$ cat config.mk
export PLATFORM = asap7
export DESIGN_NAME = interrupt_ctrl
export DESIGN_NICKNAME = d
export VERILOG_FILES = /design/src/rtl/interrupt_pkg.sv /design/src/rtl/irq_pending_reg.sv /design/src/rtl/interrupt_ctrl.sv
export SDC_FILE = /design/constraint.sdc
export NUM_CORES = 1
export LEC_CHECK = 0
export BUFFER_PORTS_ARGS = -buffer_cell BUFx2_ASAP7_75t_R
export CORE_ASPECT_RATIO = 2
export CORE_MARGIN = 3
export CORE_UTILIZATION = 49
export CORNER = BC
export DETAILED_ROUTE_END_ITERATION = 8
export PLACE_DENSITY = 0.89
export SLEW_MARGIN = 40
export SYNTH_ARGS = -nofsm -noshare
export SYNTH_HDL_FRONTEND = slang
export SYNTH_SLANG_ARGS = --single-unit
$ cat constraint.sdc
# times in ps, capacitances in fF
create_clock -name clk -period 160 [get_ports clk]
set_input_delay 0 -clock clk [delete_from_list [all_inputs] [get_ports clk]]
set_output_delay 0 -clock clk [all_outputs]
set_load 3 [all_outputs]
$ cat src/rtl/interrupt_pkg.sv
// Shared definitions for the vectored interrupt controller: FSM encoding,
// default vector base and the fixed-priority encoder.
package interrupt_pkg;

  typedef enum logic [1:0] {
    ST_IDLE    = 2'd0,
    ST_TAKE    = 2'd1,
    ST_SERVICE = 2'd2
  } state_t;

  localparam logic [9:0] VEC_BASE_DEFAULT = 10'h100;

  // Supports up to 8 sources; callers zero-extend narrower request vectors.
  function automatic logic [2:0] prio_enc(input logic [7:0] req);
    logic [2:0] idx;
    idx = '0;
    for (int i = 7; i >= 0; i--) begin
      if (req[i]) idx = 3'(i);
    end
    return idx;
  endfunction

endpackage

$ cat src/rtl/irq_pending_reg.sv
// Rising-edge detection of request lines and the pending latch.
// A new edge on the source being cleared keeps that bit set.
module irq_pending_reg
  import interrupt_pkg::*;
#(
  parameter int N_IRQ = 4,
  parameter int ID_W  = $clog2(N_IRQ)
) (
  input  logic             clk,
  input  logic             reset,
  input  logic [N_IRQ-1:0] irq,
  input  logic             clr,
  input  logic [ID_W-1:0]  clr_id,
  output logic [N_IRQ-1:0] pending
);

  logic [N_IRQ-1:0] irq_q;
  logic [N_IRQ-1:0] rise;
  logic [N_IRQ-1:0] clr_mask;

  assign rise = irq & ~irq_q;

  always_comb begin
    clr_mask = '0;
    for (int i = 0; i < N_IRQ; i++) begin
      if (clr && (clr_id == ID_W'(i))) clr_mask[i] = 1'b1;
    end
  end

  always_ff @(posedge clk or negedge reset) begin
    if (!reset) begin
      irq_q   <= '0;
      pending <= '0;
    end else begin
      irq_q   <= irq;
      pending <= (pending & ~clr_mask) | rise;
    end
  end

endmodule

$ cat src/rtl/interrupt_ctrl.sv
// Vectored interrupt controller: mask register, accept/return FSM and the
// vector / return-address registers that steer the CPU's PC path.
//
// state   | meaning
// IDLE    | waiting for an eligible pending request
// TAKE    | one-cycle PC redirect to int_vector; return address captured
// SERVICE | ISR running; waits for reti, no further acceptance
module interrupt_ctrl
  import interrupt_pkg::*;
#(
  parameter int              N_IRQ    = 4,
  parameter int              PC_W     = 10,
  parameter logic [PC_W-1:0] VEC_BASE = PC_W'(VEC_BASE_DEFAULT),
  parameter int              ID_W     = $clog2(N_IRQ)
) (
  input  logic             clk,
  input  logic             reset,
  input  logic [N_IRQ-1:0] irq,
  input  logic             mask_we,
  input  logic [N_IRQ-1:0] mask_wdata,
  input  logic [PC_W-1:0]  pc_next,
  input  logic             reti,
  output logic             int_take,
  output logic [PC_W-1:0]  int_vector,
  output logic [PC_W-1:0]  ret_addr,
  output logic             in_service,
  output logic [ID_W-1:0]  int_id,
  output logic [N_IRQ-1:0] pending,
  output logic [N_IRQ-1:0] mask
);

  state_t           state, state_next;
  logic [N_IRQ-1:0] eligible;
  logic [7:0]       eligible_ext;
  logic [2:0]       winner;
  logic             accept;
  logic             capture_ret;

  irq_pending_reg #(
    .N_IRQ (N_IRQ),
    .ID_W  (ID_W)
  ) u_pending (
    .clk     (clk),
    .reset   (reset),
    .irq     (irq),
    .clr     (capture_ret),
    .clr_id  (int_id),
    .pending (pending)
  );

  assign eligible = pending & mask;

  always_comb begin
    eligible_ext             = '0;
    eligible_ext[N_IRQ-1:0]  = eligible;
  end

  assign winner = prio_enc(eligible_ext);

  always_ff @(posedge clk or negedge reset) begin
    if (!reset) state <= ST_IDLE;
    else        state <= state_next;
  end

  always_comb begin
    state_next  = state;
    accept      = 1'b0;
    capture_ret = 1'b0;
    case (state)
      ST_IDLE: begin
        if (|eligible) begin
          accept     = 1'b1;
          state_next = ST_TAKE;
        end
      end
      ST_TAKE: begin
        capture_ret = 1'b1;
        state_next  = ST_SERVICE;
      end
      ST_SERVICE: begin
        if (reti) state_next = ST_IDLE;
      end
      default: state_next = ST_IDLE;
    endcase
  end

  assign int_take   = (state == ST_TAKE);
  assign in_service = (state == ST_SERVICE);

  // Vector wraps modulo 2^PC_W by construction of the PC_W-bit add.
  always_ff @(posedge clk or negedge reset) begin
    if (!reset) begin
      mask       <= '0;
      int_id     <= '0;
      int_vector <= '0;
      ret_addr   <= '0;
    end else begin
      if (mask_we) mask <= mask_wdata;
      if (accept) begin
        int_id     <= ID_W'(winner);
        int_vector <= VEC_BASE + PC_W'(winner);
      end
      if (capture_ret) ret_addr <= pc_next;
    end
  end

endmodule

$ cat asap7_excerpts/config.mk
# From asap7/config.mk (excerpt)
# The design's config.mk overrides what is set with ?=.
export DONT_USE_CELLS          = *x1p*_ASAP7* *xp*_ASAP7*
export DONT_USE_CELLS          += SDF* ICG*
export IO_PLACER_H             ?= M4
export IO_PLACER_V             ?= M5
export PLACE_DENSITY ?= 0.60
export MIN_ROUTING_LAYER       ?= M2
export MIN_CLK_ROUTING_LAYER   ?= M4
export MAX_ROUTING_LAYER       ?= M7
$ cat asap7_excerpts/tech.lef
# From asap7/lef/asap7_tech_1x_201209.lef (excerpt)
LAYER M1
  TYPE ROUTING ;
  DIRECTION VERTICAL ;
  PITCH 0.036 ;
  WIDTH 0.018 ;
END M1
LAYER M2
  TYPE ROUTING ;
  DIRECTION HORIZONTAL ;
  WIDTH 0.018 ;
  PITCH 0.045 0.036 ;
END M2
LAYER M3
  TYPE ROUTING ;
  DIRECTION VERTICAL ;
  PITCH 0.036 ;
  WIDTH 0.018 ;
END M3
LAYER M4
  TYPE ROUTING ;
  DIRECTION HORIZONTAL ;
  PITCH 0.048 ;
  WIDTH 0.024 ;
END M4
LAYER M5
  TYPE ROUTING ;
  DIRECTION VERTICAL ;
  PITCH 0.048 ;
  WIDTH 0.024 ;
END M5
LAYER M6
  TYPE ROUTING ;
  DIRECTION HORIZONTAL ;
  PITCH 0.064 ;
  WIDTH 0.032 ;
END M6
LAYER M7
  TYPE ROUTING ;
  DIRECTION VERTICAL ;
  PITCH 0.064 ;
  WIDTH 0.032 ;
  TYPE ROUTING ;
  DIRECTION VERTICAL ;
END M7
# From asap7/lef/asap7sc7p5t_28_R_1x_220121a.lef (excerpt)
SITE asap7sc7p5t
  CLASS CORE ;
  SIZE 0.054 BY 0.270 ;
END asap7sc7p5t
$ cat asap7_excerpts/setRC.tcl
# From asap7/setRC.tcl (excerpt)
# Resistance in kohm and capacitance in fF, per um of wire. Final timing uses extracted values instead.
set_layer_rc -layer M2 -resistance 4.62311E-02 -capacitance 1.84542E-01
set_layer_rc -layer M3 -resistance 3.63251E-02 -capacitance 1.53955E-01
set_layer_rc -layer M4 -resistance 2.03083E-02 -capacitance 1.89434E-01
set_layer_rc -layer M5 -resistance 1.93005E-02 -capacitance 1.71593E-01
set_layer_rc -layer M6 -resistance 1.18619E-02 -capacitance 1.76146E-01
set_layer_rc -layer M7 -resistance 1.25311E-02 -capacitance 1.47030E-01
set_wire_rc -signal -resistance 3.23151E-02 -capacitance 1.73323E-01
set_wire_rc -clock -resistance 5.13971E-02 -capacitance 1.44549E-01
$ cat asap7_excerpts/cells.lib
/* Excerpt of the cell library that the flow read, with its values unchanged. Cells: for some kinds
   of gate, the type with the most instances after synthesis of run 1. Some cells of the worst setup
   path after layout of run 1 are included. Some of that path's arcs have their delay table, in
   full. Further tables are examples, with their first few index points only. All files have the
   units and conditions of the first. Everything else is left out. */
/* asap7/lib/NLDM/asap7sc7p5t_AO_RVT_FF_nldm_211120.lib.gz */
library (asap7sc7p5t_AO_RVT_FF_nldm_211120) {
  delay_model : table_lookup;
  capacitive_load_unit (1,ff);
  leakage_power_unit : "1pW";
  time_unit : "1ps";
  voltage_unit : "1V";
  nom_temperature : 0;
  nom_voltage : 0.77;
  operating_conditions (PVT_0P77V_0C) {
    process : 1;
    temperature : 0;
    voltage : 0.77;
  }
  power_lut_template (power_template_7x7_x1) {
    variable_1 : input_transition_time;
    variable_2 : total_output_net_capacitance;
  }
  cell (AO21x1_ASAP7_75t_R) {
    area : 0.08748;
    leakage_power () {
      value : 82.0151;
    }
    pin (Y) {
      direction : output;
      function : "(A1 * A2) + (B)";
      internal_power () {
        related_pin : "B";
        when : "(!A1 * !A2)";
        rise_power (power_template_7x7_x1) {
          index_1 ("5, 10, 20");
          index_2 ("0.72, 1.44");
          values ( \
            "0.124563, 0.130423", \
            "0.118582, 0.123404", \
            "0.11508, 0.119451" \
          );
        }
      }
    }
    pin (A1) {
      direction : input;
      capacitance : 0.620008;
      rise_capacitance : 0.620008;
      fall_capacitance : 0.611597;
    }
    pin (A2) {
      direction : input;
      capacitance : 0.634173;
      rise_capacitance : 0.634173;
      fall_capacitance : 0.634001;
    }
    pin (B) {
      direction : input;
      capacitance : 0.634463;
      rise_capacitance : 0.626818;
      fall_capacitance : 0.634463;
    }
  }
}
/* asap7/lib/NLDM/asap7sc7p5t_INVBUF_RVT_FF_nldm_220122.lib.gz */
library (asap7sc7p5t_INVBUF_RVT_FF_nldm_211120) {
  cell (BUFx2_ASAP7_75t_R) {
    area : 0.0729;
    leakage_power () {
      value : 86.9786;
    }
    pin (Y) {
      direction : output;
      function : "A";
    }
    pin (A) {
      direction : input;
      capacitance : 0.577042;
      rise_capacitance : 0.577042;
      fall_capacitance : 0.576706;
    }
  }
  cell (INVx1_ASAP7_75t_R) {
    area : 0.04374;
    leakage_power () {
      value : 32.6162;
    }
    pin (Y) {
      direction : output;
      function : "!A";
    }
    pin (A) {
      direction : input;
      capacitance : 0.683716;
      rise_capacitance : 0.683678;
      fall_capacitance : 0.683716;
    }
  }
}
/* asap7/lib/NLDM/asap7sc7p5t_OA_RVT_FF_nldm_211120.lib.gz */
library (asap7sc7p5t_OA_RVT_FF_nldm_211120) {
  lu_table_template (delay_template_7x7_x1) {
    variable_1 : input_net_transition;
    variable_2 : total_output_net_capacitance;
  }
  cell (OA211x2_ASAP7_75t_R) {
    area : 0.11664;
    pin (Y) {
      direction : output;
      function : "(A1 * B * C) + (A2 * B * C)";
      timing () {
        related_pin : "A2";
        timing_sense : positive_unate;
        timing_type : combinational;
        cell_rise (delay_template_7x7_x1) {
          index_1 ("5, 10, 20, 40, 80, 160, 320");
          index_2 ("1.44, 2.88, 5.76, 11.52, 23.04, 46.08, 92.16");
          values ( \
            "18.9111, 21.8162, 26.5838, 34.8816, 50.3888, 80.7696, 141.318", \
            "20.1129, 22.9737, 27.7527, 36.0549, 51.5741, 81.9599, 142.505", \
            "22.9453, 25.7867, 30.5321, 38.8452, 54.363, 84.7548, 145.299", \
            "27.1119, 30.025, 34.8583, 43.2293, 58.7488, 89.155, 149.69", \
            "32.6219, 35.5712, 40.3539, 48.7718, 64.4179, 94.6897, 155.235", \
            "39.4536, 42.5448, 47.4759, 55.8553, 71.3019, 101.83, 162.8", \
            "46.9793, 50.5688, 55.9108, 64.4178, 79.9868, 110.3, 170.976" \
          );
        }
      }
    }
    pin (A1) {
      direction : input;
      capacitance : 0.541166;
      rise_capacitance : 0.536639;
      fall_capacitance : 0.541166;
    }
    pin (A2) {
      direction : input;
      capacitance : 0.570419;
      rise_capacitance : 0.570067;
      fall_capacitance : 0.570419;
    }
    pin (B) {
      direction : input;
      capacitance : 0.437017;
      rise_capacitance : 0.437017;
      fall_capacitance : 0.430291;
    }
    pin (C) {
      direction : input;
      capacitance : 0.447261;
      rise_capacitance : 0.447261;
      fall_capacitance : 0.439142;
    }
  }
}
/* asap7/lib/NLDM/asap7sc7p5t_SEQ_RVT_FF_nldm_220123.lib */
library (asap7sc7p5t_SEQ_RVT_FF_nldm_220123) {
  lu_table_template (delay_template_7x7) {
    variable_1 : input_net_transition;
    variable_2 : total_output_net_capacitance;
  }
  power_lut_template (passive_power_template_7x1) {
    variable_1 : input_transition_time;
  }
  cell (DFFASRHQNx1_ASAP7_75t_R) {
    area : 0.37908;
    leakage_power () {
      value : 190.671;
    }
    pin (QN) {
      direction : output;
      function : "IQN";
      timing () {
        related_pin : "CLK";
        timing_sense : non_unate;
        timing_type : rising_edge;
        cell_fall (delay_template_7x7) {
          index_1 ("5, 10, 20, 40, 80, 160, 320");
          index_2 ("0.72, 1.44, 2.88, 5.76, 11.52, 23.04, 46.08");
          values ( \
            "36.5224, 40.4407, 46.7566, 56.3899, 71.9257, 99.6584, 153.253", \
            "38.0546, 41.9779, 48.2945, 57.9249, 73.4601, 101.169, 154.744", \
            "40.8568, 44.7739, 51.0991, 60.73, 76.2625, 103.966, 157.508", \
            "45.0069, 48.9207, 55.2367, 64.8754, 80.4174, 108.155, 161.747", \
            "50.5199, 54.4289, 60.7485, 70.3828, 85.9414, 113.695, 167.257", \
            "57.7569, 61.6462, 67.9493, 77.5765, 93.1119, 120.851, 174.49", \
            "66.8251, 70.6945, 76.9778, 86.5942, 102.135, 129.85, 183.41" \
          );
        }
      }
    }
    pin (CLK) {
      direction : input;
      capacitance : 0.503152;
      rise_capacitance : 0.503152;
      fall_capacitance : 0.502958;
      internal_power () {
        when : "(!D * !RESETN * !SETN * !QN)";
        rise_power (passive_power_template_7x1) {
          index_1 ("5, 10");
          values ( \
            "0.3345, 0.32966" \
          );
        }
      }
    }
    pin (D) {
      direction : input;
      capacitance : 0.623429;
      rise_capacitance : 0.623429;
      fall_capacitance : 0.620511;
    }
    pin (RESETN) {
      direction : input;
      capacitance : 0.802909;
      rise_capacitance : 0.802909;
      fall_capacitance : 0.800303;
    }
    pin (SETN) {
      direction : input;
      capacitance : 1.16446;
      rise_capacitance : 1.16211;
      fall_capacitance : 1.16446;
    }
    ff (IQN,IQNN) {
      clear : "!SETN";
      clocked_on : "CLK";
      next_state : "!D";
      preset : "!RESETN";
    }
  }
}
# [Word-level counts from Yosys, hierarchy flattened]
# Cells that the tools add are included.
[word_totals] regBits=36 elab_cells=43 out_inout_bits=32
[classes] n_addsub=1 n_reduce_logical=8 n_eq_ne=7 bitwise=6 mux=14
[ops] operator="bitwise AND 4 bit" n=3
[ops] operator="adder 9 x 3 -> 10 bit, first input constant" n=1
[ops] operator="two-way mux 3 bit" n=3
[ops] operator="NOT 4 bit" n=2
[ops] operator="two-way mux 1 bit" n=7
[ops] operator="== test 2 bit, second input constant" n=3
[ops] operator="two-way mux 2 bit" n=3
[ops] operator="one-hot mux 2 bit (3 select lines)" n=1
[ops] operator="== test 2 x 1 -> 1 bit, second input constant" n=2
[ops] operator="logical AND 1 bit" n=4
[ops] operator="zero test 2 bit" n=2
[ops] operator="!= test 2 bit, second input constant" n=2
[ops] operator="OR 4 bit" n=1
[ops] operator="OR reduction 4 bit" n=1
[ops] operator="AND reduction 2 bit" n=1

# [Depth between registers and ports, before layout]
# Gate-level depths: netlist of run 1.
[logic_depth] word_depth=7 mapped_depth=4 mapped_depth_nobuf=3

# [Cells and area by module]
# Synthesis of run 1 repeated with hierarchy kept, for this count alone.
[unflattened] cells_unflattened=123 area_unflattened_um2=18.210
[by_module_without_submodules] mod="interrupt_ctrl" n_inst=1 area_per_inst_um2=13.851 cells_per_inst=99 seq_area_each_um2=7.203
[by_module_without_submodules] mod="irq_pending_reg" n_inst=1 area_per_inst_um2=4.359 cells_per_inst=24 seq_area_each_um2=3.033

# [Worst setup path before layout of run 1]
# Ideal clock, no wire load.
[synth_path] path_type="register to register" start="register state[0]" end="register int_id[0]" arrival_ps=120.4 setup_time_ps=14.8 stages_incl_launch_ff=4 required_ps=145.2 setup_slack_ps=24.8 path_buffers=0 cell_sequence="DFFASRHQNx1 NAND2x2 OA21x2 OA211x2"
[synth_via] elab_chain_cells=2
[synth_rtl] item="from (decl)" line_no="interrupt_ctrl.sv:32" rtl="state_t state, state_next;"
[synth_rtl] item="from (signal assigned)" line_no="interrupt_ctrl.sv:62" rtl="else state <= state_next;"
[synth_rtl] item="zero test 2 bit" line_no="interrupt_ctrl.sv:69" rtl="case (state)"
[synth_rtl] item="two-way mux 1 bit" line_no="interrupt_ctrl.sv:69"
[synth_rtl] item="to (signal assigned)" line_no="interrupt_ctrl.sv:100" rtl="int_id <= ID_W'(winner);"
[synth_rtl] item="to (decl)" line_no="interrupt_ctrl.sv:27" rtl="output logic [ID_W-1:0] int_id,"
# Every way passes these cells.
# A chain may end at the register's enable or synchronous reset.

# [Worst setup path in the final report of run 1]
# Ends and elaborated chain as after synthesis.

# [Use of the excerpt's cells after synthesis of run 1]
[synth_cell_usage] cell_type="DFFASRHQNx1" n=27 total_area_um2=10.235
[synth_cell_usage] cell_type="INVx1" n=21 total_area_um2=0.919
[synth_cell_usage] cell_type="AO21x1" n=14 total_area_um2=1.225
[synth_cell_usage] cell_type="BUFx2" n=11 total_area_um2=0.802
[synth_cell_usage] cell_type="OA211x2" n=1 total_area_um2=0.117
[synth_cell_usage] cell_type="other types (20)" n=49 total_area_um2=4.724
[synth_cell_usage] cell_type="total" n=123 total_area_um2=18.021

# [Cell delays on the worst setup path of the routed design of run 1]
# With extracted wires. A load is pins plus wire; the timer also models wire resistance, so a delay can differ from the table's value at that load.
[layout_launch] path_type="register to register" launch_clock_arrival_ps=37.2
[layout_path_arcs] cell_type="DFFASRHQNx1" arc="CLK to QN" edge_in_out="rise to fall" wire_delay_in_ps=0.0 in_slew_ps=31.9 fanout=2 output_load_fF=3.05 cell_delay_ps=54.0 out_arrival_ps=91.2
[layout_path_arcs] cell_type="BUFx3" arc="A to Y" edge_in_out="fall to fall" wire_delay_in_ps=0.1 in_slew_ps=28.2 fanout=2 output_load_fF=1.75 cell_delay_ps=19.1 out_arrival_ps=110.4
[layout_path_arcs] cell_type="BUFx3" arc="A to Y" edge_in_out="fall to fall" wire_delay_in_ps=0.1 in_slew_ps=7.1 fanout=5 output_load_fF=5.20 cell_delay_ps=16.4 out_arrival_ps=126.9
[layout_path_arcs] cell_type="NAND2x2" arc="A to Y" edge_in_out="fall to rise" wire_delay_in_ps=0.5 in_slew_ps=12.6 fanout=6 output_load_fF=5.43 cell_delay_ps=15.5 out_arrival_ps=142.8
[layout_path_arcs] cell_type="OA21x2" arc="A1 to Y" edge_in_out="rise to rise" wire_delay_in_ps=0.8 in_slew_ps=22.5 fanout=1 output_load_fF=0.70 cell_delay_ps=19.3 out_arrival_ps=162.9
[layout_path_arcs] cell_type="OA211x2" arc="A2 to Y" edge_in_out="rise to rise" wire_delay_in_ps=0.1 in_slew_ps=6.7 fanout=1 output_load_fF=0.88 cell_delay_ps=18.2 out_arrival_ps=181.1
[layout_capture] arrival_ps=181.2 required_ps=184.4 setup_slack_ps=3.2

==> results of run 1 <==
-- through the flow --
stage | TNS, ps | instances
CTS | 0 | 315
floorplan | 0 | 155
detailed placement | -5.31 | 249
global placement | 0 | 249
global route | 0 | 315
finish | 0 | 315
-- flip-flops by register name, indices dropped and copies added (netlist names) --
| name | cells |
|---|---|
| int_vector | 2 |
| u_pending.irq_q | 4 |
| int_id | 1 |
| ret_addr | 10 |
| mask | 4 |
| u_pending.pending | 4 |
| state | 2 |
-- what timing repair did --
item / CTS / global route
hold endpoints to repair: 50 / 0
setup buffers: 4 / 0
gates resized for setup: 1 / 0
endpoints found under the setup margin: 11 / 0
hold buffers: 58 / 0
-- where the power goes --
part | internal, mW | switching, mW | total [mW]
Combinational | 0.314 | 0.366 | 0.680
Sequential | 0.370 | 0.0696 | 0.439
Clock | 0.0337 | 0.0732 | 0.107
Total | 0.718 | 0.509 | 1.23
-- path summary, 6_finish.rpt --
path / cells after the start / slack [ps] / endpoint
min: 5 / 6 / ret_addr[1]
max in group asynchronous: 4 / 135 / int_vector[1]
min in group asynchronous: 4 / 6 / ret_addr[5]
min reg2reg: 1 / 37 / int_vector[8]
max reg2reg: 5 / 3 / int_id[0]
max: 5 / 3 / int_id[0]
-- cell families after synthesis --
kind of cell           after synthesis  share of synthesized area
AO/OA/AOI/OAI                       26                      0.147
buffers and inverters               38                      0.124
flip-flops                          27                      0.568
other                                2                    0.00485
AND/OR/NAND/NOR                     30                      0.156
-- area by class of cell --
type                    count  area share
clock buffers               4      0.0102
tie cells                  34      0.0522
inverters                  25      0.0410
repair buffers            109       0.282
multi-input cells          56       0.194
well taps                  60      0.0614
flip-flops and latches     27       0.359
-- critical path: cells and delay by family, from the launching register on --
kind	cells	cell delay, ps
DFF	1	54
and+or+nand+nor	1	15
AOI/OAI and AO/OA	2	37
buffers and inverters	2	35
-- layout by cell type, fill, tap and decap left out, types with 5 or more instances in the layout --
| cell | count |
|---|---|
| TIEHIx1 | 27 |
| AO21x1 | 14 |
| INVx1 | 21 |
| AND3x1 | 8 |
| BUFx3 | 5 |
| BUFx2 | 108 |
| TIELOx1 | 7 |
| NOR2x1 | 5 |
| DFFASRHQNx1 | 27 |
-- synthesized netlist by cell type, drive strengths merged --
| cell type | number |
|---|---|
| AO22 | 4 |
| NAND2 | 6 |
| OA22 | 1 |
| INV | 25 |
| TIELO | 1 |
| AO21 | 14 |
| OR2 | 3 |
| DFFASRHQN | 27 |
| AND3 | 8 |
| AND2 | 1 |
| OA211 | 1 |
| NAND3 | 1 |
| AOI21 | 1 |
| TIEHI | 1 |
| OR3 | 2 |
| OR4 | 4 |
| OA21 | 4 |
| OAI21 | 1 |
| NOR2 | 5 |
| BUF | 13 |
-- metal layers --
metal / GRT usage / vias up
M7: 0 / -
M4: 0.0300 / 26
M6: 0 / 0
M3: 0.106 / 106
M5: 0.0210 / 0
M1: - / 609
M2: 0.0671 / 828
==> impl_results.md, run 1 <==
- Status: finished, final reports clean
- Slowest cell on the critical path: DFFASRHQNx1
- Cell Area, Synth: 18.0 um2
- Layout overhead on the synthesized area: 58.0%
- Ant diodes: 0
- Worst hold slack: 5.52 ps
- Total power: 1.23 mW
- # port buffers: 46
- Number of fill cells: 128
- Remaining routing DRC violations: 0
- Static Leak: 12.8 nW
- Crit end category: flop
- Setup Viol. Count Final: 0
- Worst slack, placed: -2.84 ps
- Placed Area: 23.5 um2
- Die height: 14.6 um
- Final Max Tran Viols: 0
- Worst ir drop on vdd: 16.5 mV
- Pin count of the biggest net entering global routing: 28
- #FFs+latches synth: 27
- Vias in the first global route: 1,682
- Nets: 278
- Clock root cell: BUFx2
- Area occupied by multi-input gates: 5.53 um2
- DR WL/cell: 1.83 um
- CP startpoint kind: flop
- Post-Route Utilization: 0.835
- RSZ-0062 raised after global routing: false
- CTS tree: built
- Worst-path maximum fanout: 6
- Clk sink count: 27
- Seq/Total Area, Yosys: 0.568
- GRT Util Overall: 0.0462
- Max layer used: M5
- Total length of routed wires: 575 um
- Placed wire-length estimate: 419 um
- Power density over the cells: 43,100 mW/mm2
- CP cell instances: BUFx3 > BUFx3 > NAND2x2 > OA21x2 > OA211x2
- Worst setup path startpoint: state[0]
- Layout cell share with drive strength beyond 1: 0.506
- H-tree levels: 1
- DIE WIDTH: 10.3 um
- Routed M3 length: 300 um
- Synth top area share: 0.568
- Core area: 34.1 um2
- TritonCTS buffer count: 3
- Post-synth top area cell: DFFASRHQNx1
- GPL Wtd Cong: 0.477
- Post-DRT Antenna Nets: 0
- Routed vias/inst: 4.98
- Critical path type: reg -> reg
- Register area: 10.2 um2
- RR Startpoint: state[0]
- WL M2: 156 um
- DRT iter0 DRCs: 27
- Critical Path AT: 181 ps
- Mean Syn Cell Area: 0.147 um2
- Routed vias: 1,569
- Clock latency on the worst-skew pair: 37 ps
- Initial Util: 0.528
- Syn Inst Count: 123
- Clk buf depth: 2
- Final Skew: 3.74 ps
- Hold Vio Cnt, Final: 0
- M4 WL: 77 um
- # IOs: 54
- Initial DRT Pass Iterations: 2
- Area contributors post-synth: DFFASRHQNx1 (57%), AO21x1 (6.8%), INVx1 (5.1%)
- First-pass GRT wire length: 877 um
- Row Count: 30
- GRT Residual Overflow: 0
- Fmax: 6380 MHz
- Tmin final: 157 ps
- Die area: 150 um2
- Post-synthesis cell type count: 25
- Worst-Margin Slew: 85.2 ps
- Worst setup margin: 3.20 ps
- Final instance area: 28.5 um2
- Syn. warnings: 1
- Crit-path most repeated cell: BUFx3
- Worst-path clk slew: 32 ps
- Final period utilization: 0.980
- Required @ worst endpoint: 184 ps
- Worst Hold Launch: pc_next[1]
- MaxCap Viol Count: 0
- Hold WC Path Type: in -> reg
- Slew margin rel.: 0.734
- Max incr delay on CP: 54 ps
(Power assumes the default switching activity.)
==> inputs of run 2 (changes only) <==
--- a/config.mk
+++ b/config.mk
@@ -8,10 +8,10 @@
 export BUFFER_PORTS_ARGS = -buffer_cell BUFx2_ASAP7_75t_R
 export CORE_ASPECT_RATIO = 2
 export CORE_MARGIN = 3
-export CORE_UTILIZATION = 49
+export CORE_UTILIZATION = 53
 export CORNER = BC
 export DETAILED_ROUTE_END_ITERATION = 8
-export PLACE_DENSITY = 0.89
+export PLACE_DENSITY = 0.94
 export SLEW_MARGIN = 40
 export SYNTH_ARGS = -nofsm -noshare
 export SYNTH_HDL_FRONTEND = slang
==> constraint.sdc (replaced) <==
# times in ps, capacitances in fF
create_clock -name clk -period 205 [get_ports clk]
set_input_delay 0 -clock clk [delete_from_list [all_inputs] [get_ports clk]]
set_output_delay 0 -clock clk [all_outputs]
set_load 3 [all_outputs]
==> impl_results.md, run 2 (synthesized netlist as in run 1, its figures left out) <==
- Status: finished, final reports clean
- Die height: 14.2 um (-2.3%)
- Clk buf depth: 2 (unchanged)
- DRT iter0 DRCs: 28 (+3.7%)
- Fmax: 5680 MHz
- Crit end category: primary output
- H-tree levels: 1 (unchanged)
- Pin count of the biggest net entering global routing: 28 (unchanged)
- CP cell instances: INVx3 > NAND2x1 > INVx1 > BUFx2
- Worst setup path startpoint: state[0]
- Hold WC Path Type: in -> async
- Routed vias/inst: 5.14 (+3.2%)
- TritonCTS buffer count: 3 (unchanged)
- CP startpoint kind: flop
- Critical R2R Capture: ret_addr[9]
- CTS tree: built
- Post-DRT Antenna Nets: 0 (unchanged)
- Slowest cell on the critical path: DFFASRHQNx1
- Final Skew: 3.38 ps (-0.358 ps)
- Hold Vio Cnt, Final: 0 (unchanged)
- MaxCap Viol Count: 0 (unchanged)
- Final period utilization: 0.858
- Routed vias: 1,594 (+1.6%)
- Row Count: 29 (-3.3%)
- Critical Path AT: 176 ps (-5 ps)
- Most frequent cells in the layout: BUFx2 (108), DFFASRHQNx1 (27), TIEHIx1 (27), INVx1 (21), AO21x1 (14)
- Post-Route Utilization: 0.886 (+0.0514)
- Tmin final: 176 ps
- Clock latency on the worst-skew pair: 38 ps (about the same)
- Die area: 144 um2 (-3.8%)
- RSZ-0062 raised after global routing: false
- Setup slack, reg-to-reg: 47 ps (+44 ps)
- Clock power frac: 0.090 (+0.003)
- GRT Residual Overflow: 0 (unchanged)
- Placed wire-length estimate: 413 um (-1.5%)
- DR WL/cell: 1.93 um (+5.5%)
- Commonest non-fill, non-tap cell in the layout: BUFx2
- Core area: 31.7 um2 (-7.1%)
- Worst-Margin Slew: 89.8 ps (+4.57 ps)
- Setup Viol. Count Final: 0 (unchanged)
- Final Max Tran Viols: 0 (unchanged)
- Most flops, register: ret_addr
- Layout cell share with drive strength beyond 1: 0.496 (-0.00985)
- Sw power: 0.397 mW (-22%)
- Comb power frac: 0.547 (-0.008)
- GPL Wtd Cong: 0.519 (+8.8%)
- Worst-path maximum fanout: 12 (+6)
- Total length of routed wires: 597 um (+3.8%)
- Switching Fraction: 0.421 (+0.00592)
- Initial DRT Pass Iterations: 3 (+1)
- Cells on worst reg2reg path: 4 (-1)
- Initial Util: 0.568 (+0.0401)
- GRT Util Overall: 0.0507 (+0.00454)
- Worst ir drop on vdd: 10.6 mV (-36%)
- Remaining routing DRC violations: 0 (unchanged)
- Nets: 275 (-1.1%)
- Slew margin rel.: 0.719 (-0.0143)
- First-pass GRT wire length: 894 um (+1.9%)
- Internal power: 0.546 mW (-24%)
- Worst-path clk slew: 33 ps (about the same)
- Vias in the first global route: 1,644 (-2.3%)
- Max incr delay on CP: 52 ps (-2 ps)
- Post_cts resized: 0 (-1)
- Power density over the cells: 33,500 mW/mm2 (-22%)
- Layout overhead on the synthesized area: 55.9%
- DIE WIDTH: 10.1 um (-1.6%)
- Sequential power share: 0.363 (+0.005)
- Ant diodes: 0 (unchanged)
- # port buffers: 46 (unchanged)
- Static Leak: 12.5 nW (-2.5%)
- Clock root cell: BUFx2
- Clk sink count: 27 (unchanged)
- Critical path type: reg -> out
- RR Startpoint: state[0]
- Required @ worst endpoint: 205 ps (+21 ps)
- Max reg flops: 10 (unchanged)
- # IOs: 54 (unchanged)
- TNS Setup: 0 ps (unchanged)
## run 2: cell count changes in the layout (fill, tap and decap cells not counted), sizes merged
cell  previous run  this run
BUF            113       110
## run 2: worst max-delay path by stage
stage,depth (start not counted),endpoint,slack [ps]
finish,4,int_take,29
global route,4,int_take,22
CTS,4,int_take,9
detailed placement,3,ret_addr[9],44
global placement,3,ret_addr[2],48
floorplan,3,int_id[0],70
## run 2: area by class of cell
type	count	area, um2
Multi-Input combinational cell	56	5.47
Timing Repair Buffer	106	7.76
Sequential cell	27	10.2
Tie cell	34	1.49
Tap cell	58	1.69
Inverter	25	1.17
Clock buffer	4	0.292
Fill cell	104	3.62
## run 2: stage by stage
step                total power, mW  std cells  instance area, um2  hold WS, ps  setup slack [ps]
floorplan                     0.701        155                19.4        -16.9              69.8
global placement              0.804        247                23.5         1.93              47.6
detailed placement            0.816        247                23.5         1.99              43.9
CTS                           0.931        309                28.0         4.56              8.89
global route                  0.975        310                28.1         3.88              21.9
finish                        0.943        310                28.1         2.18              29.0
## run 2: what timing repair did
item | 4_1_cts | 5_1_grt
setup buffers | 0 | 1
hold buffers | 58 | 0
hold endpoints to repair | 50 | 0
endpoints found under the setup margin | 0 | 1
## run 2: worst max-delay path: cells and delay by family, from the launching register on
family	cells	cell delay (ps)
AND/OR/NAND/NOR	1	38
flip-flops	1	52
buffers and inverters	3	46
## run 2: layer usage
layer	GRT usage	vias up	share of wire	wire (um)
M7	0	-	0	0
M6	0	0	0	0
M5	0.0209	0	0.060	36
M4	0.0341	21	0.16	96
M3	0.108	129	0.49	290
M2	0.0843	841	0.29	174
M1	-	603	-	-
## run 2: power groups by stage
stage / sequential, mW / combinational (mW) / clock, mW
global placement: 0.353 / 0.451 / 0
floorplan: 0.348 / 0.353 / 0
finish: 0.343 / 0.515 / 0.0847
global route: 0.346 / 0.541 / 0.0881
CTS: 0.349 / 0.499 / 0.0833
detailed placement: 0.355 / 0.460 / 0
==> inputs of run 3 (changes only) <==
--- a/config.mk
+++ b/config.mk
@@ -8,11 +8,11 @@
 export BUFFER_PORTS_ARGS = -buffer_cell BUFx2_ASAP7_75t_R
 export CORE_ASPECT_RATIO = 2
 export CORE_MARGIN = 3
-export CORE_UTILIZATION = 53
+export CORE_UTILIZATION = 49
 export CORNER = BC
 export DETAILED_ROUTE_END_ITERATION = 8
-export PLACE_DENSITY = 0.94
-export SLEW_MARGIN = 40
+export PLACE_DENSITY = 0.89
+export SLEW_MARGIN = 25
 export SYNTH_ARGS = -nofsm -noshare
 export SYNTH_HDL_FRONTEND = slang
 export SYNTH_SLANG_ARGS = --single-unit
==> constraint.sdc (replaced) <==
# times in ps, capacitances in fF
create_clock -name clk -period 190 [get_ports clk]
set_input_delay 0 -clock clk [delete_from_list [all_inputs] [get_ports clk]]
set_output_delay 0 -clock clk [all_outputs]
set_load 3 [all_outputs]
==> impl_results.md, run 3 (synthesized netlist as in run 1, its figures left out) <==
- Status: finished, final reports clean
- Final Max Tran Viols: 0 (unchanged)
- Sequential power share: 0.367 (+0.004)
- Clk sink count: 27 (unchanged)
- DIE WIDTH: 10.3 um (+1.6%)
- Worst-path clk slew: 32 ps (about the same)
- Setup crit end: int_take
- Tmin final: 174 ps
- H-tree levels: 1 (unchanged)
- Worst-path maximum fanout: 12 (unchanged)
- Required @ worst endpoint: 190 ps (-15 ps)
- Clock power frac: 0.090 (about the same)
- GRT Residual Overflow: 0 (unchanged)
- Nets: 275 (unchanged)
- Placed wire-length estimate: 415 um (+0.53%)
- Worst hold slack: 5.26 ps (+3.08 ps)
- GRT Util Overall: 0.0439 (-0.00685)
- Clock latency on the worst-skew pair: 38 ps (about the same)
- Critical path type: reg -> out
- Die height: 14.6 um (+2.3%)
- Worst-Margin Slew: 84.7 ps (-5.07 ps)
- # IOs: 54 (unchanged)
- Final instance area: 28.2 um2 (+0.21%)
- Total length of routed wires: 544 um (-8.9%)
- Comb power frac: 0.543 (-0.004)
- Internal power: 0.589 mW (+7.9%)
- DRT iter0 DRCs: 30 (+7.1%)
- GPL Wtd Cong: 0.482 (-7.2%)
- TNS Setup: 0 ps (unchanged)
- RSZ-0062 raised after global routing: false
- Pin count of the biggest net entering global routing: 28 (unchanged)
- CP startpoint kind: flop
- First-pass GRT wire length: 832 um (-6.9%)
- Commonest non-fill, non-tap cell in the layout: BUFx2
- MaxCap Viol Count: 0 (unchanged)
- RR Startpoint: state[0]
- Die area: 150 um2 (+4.0%)
- Final Skew: 3.60 ps (+0.223 ps)
- Routed vias/inst: 4.92 (-4.4%)
- Vias in the first global route: 1,605 (-2.4%)
- Core area: 34.1 um2 (+7.6%)
- # port buffers: 46 (unchanged)
- Remaining routing DRC violations: 0 (unchanged)
- Setup slack, reg-to-reg: 35 ps (-12 ps)
- Setup Viol. Count Final: 0 (unchanged)
- Routed vias: 1,534 (-3.8%)
- Worst slack, placed: 29.2 ps (-14.6 ps)
- DR WL/cell: 1.74 um (-9.5%)
- Critical R2R Capture: ret_addr[9]
- Switching Fraction: 0.414 (-0.00705)
- Clk buf depth: 2 (unchanged)
- Max incr delay on CP: 63 ps (+11 ps)
- Placed Area: 23.5 um2 (+0.25%)
- Layout cell share with drive strength beyond 1: 0.496 (unchanged)
- Static Leak: 12.5 nW (unchanged)
- Worst setup path startpoint: state[1]
- Fmax: 5760 MHz
- Row Count: 30 (+3.4%)
- Most flops, register: ret_addr
- Initial Util: 0.528 (-0.0401)
- Slowest cell on the critical path: DFFASRHQNx1
- Number of fill cells: 151 (+45%)
- Power density over the cells: 35,700 mW/mm2 (+6.4%)
- Ant diodes: 0 (unchanged)
- Register area: 10.2 um2 (unchanged)
- Initial DRT Pass Iterations: 2 (-1)
- Placed cells: 249 (+0.81%)
- Fin cells: 312 (+0.65%)
- Worst ir drop on vdd: 12.8 mV (+21%)
- CP cell instances: NAND2x1 > INVx1 > BUFx2
- Cells on worst reg2reg path: 4 (unchanged)
- Crit end category: primary output
- Final period utilization: 0.914
- Layout overhead on the synthesized area: 56.2%
- Post-DRT Antenna Nets: 0 (unchanged)
- Critical Path AT: 174 ps (-2 ps)
- Slew margin rel.: 0.735 (+0.0159)
- Total power: 1.00 mW (+6.6%)
- Post_cts resized: 0 (unchanged)
- Sw power: 0.416 mW (+4.8%)
- TritonCTS buffer count: 3 (unchanged)
- CTS tree: built
- Post-Route Utilization: 0.825 (-0.0608)
- Worst setup margin: 16.3 ps (-12.7 ps)
- Most frequent cells in the layout: BUFx2 (108), DFFASRHQNx1 (27), TIEHIx1 (27), INVx1 (21), AO21x1 (14)
- Area occupied by multi-input gates: 5.47 um2 (unchanged)
- Max reg flops: 10 (unchanged)
- Clock root cell: BUFx2
- Hold WC Path Type: in -> async
- Hold Vio Cnt, Final: 0 (unchanged)
[run 3: cell type report]
type,instances,area share
Clock buffer,4,0.0104
Inverter,25,0.0414
Multi-Input combinational cell,56,0.194
Sequential cell,27,0.364
Tap cell,60,0.0621
Tie cell,34,0.0528
Timing Repair Buffer,106,0.276
[run 3: what timing repair did]
item                       in CTS  in global routing
hold buffers                   58                  0
hold endpoints to repair       50                  0
setup endpoints to repair       1                  0
setup buffers                   1                  0
[run 3: worst min-delay path by stage]
stage | depth (start not counted) | endpoint
floorplan | 0 | int_id[0]
global placement | 1 | u_pending.irq_q[2]
detailed placement | 1 | u_pending.irq_q[2]
CTS | 4 | ret_addr[0]
global route | 5 | ret_addr[0]
finish | 4 | ret_addr[0]
[run 3: power by group through the flow]
stage | Sequential (mW) | Clock, mW | Combinational, mW
global route | 0.374 | 0.0964 | 0.575
floorplan | 0.375 | 0 | 0.381
CTS | 0.369 | 0.0899 | 0.549
detailed placement | 0.383 | 0 | 0.495
finish | 0.369 | 0.0901 | 0.546
global placement | 0.381 | 0 | 0.487
[run 3: metal layers]
layer	global-route usage	wire length, um
M5	0.0151	30
M6	0	0
M2	0.0648	150
M3	0.100	286
M4	0.0324	75
M7	0	0
[run 3: critical path: cells and delay by family, from the launching register on]
| kind | cells | cell delay (ps) |
|---|---|---|
| buffers and inverters | 2 | 29 |
| flip-flops | 1 | 63 |
| AND/OR/NAND/NOR | 1 | 42 |
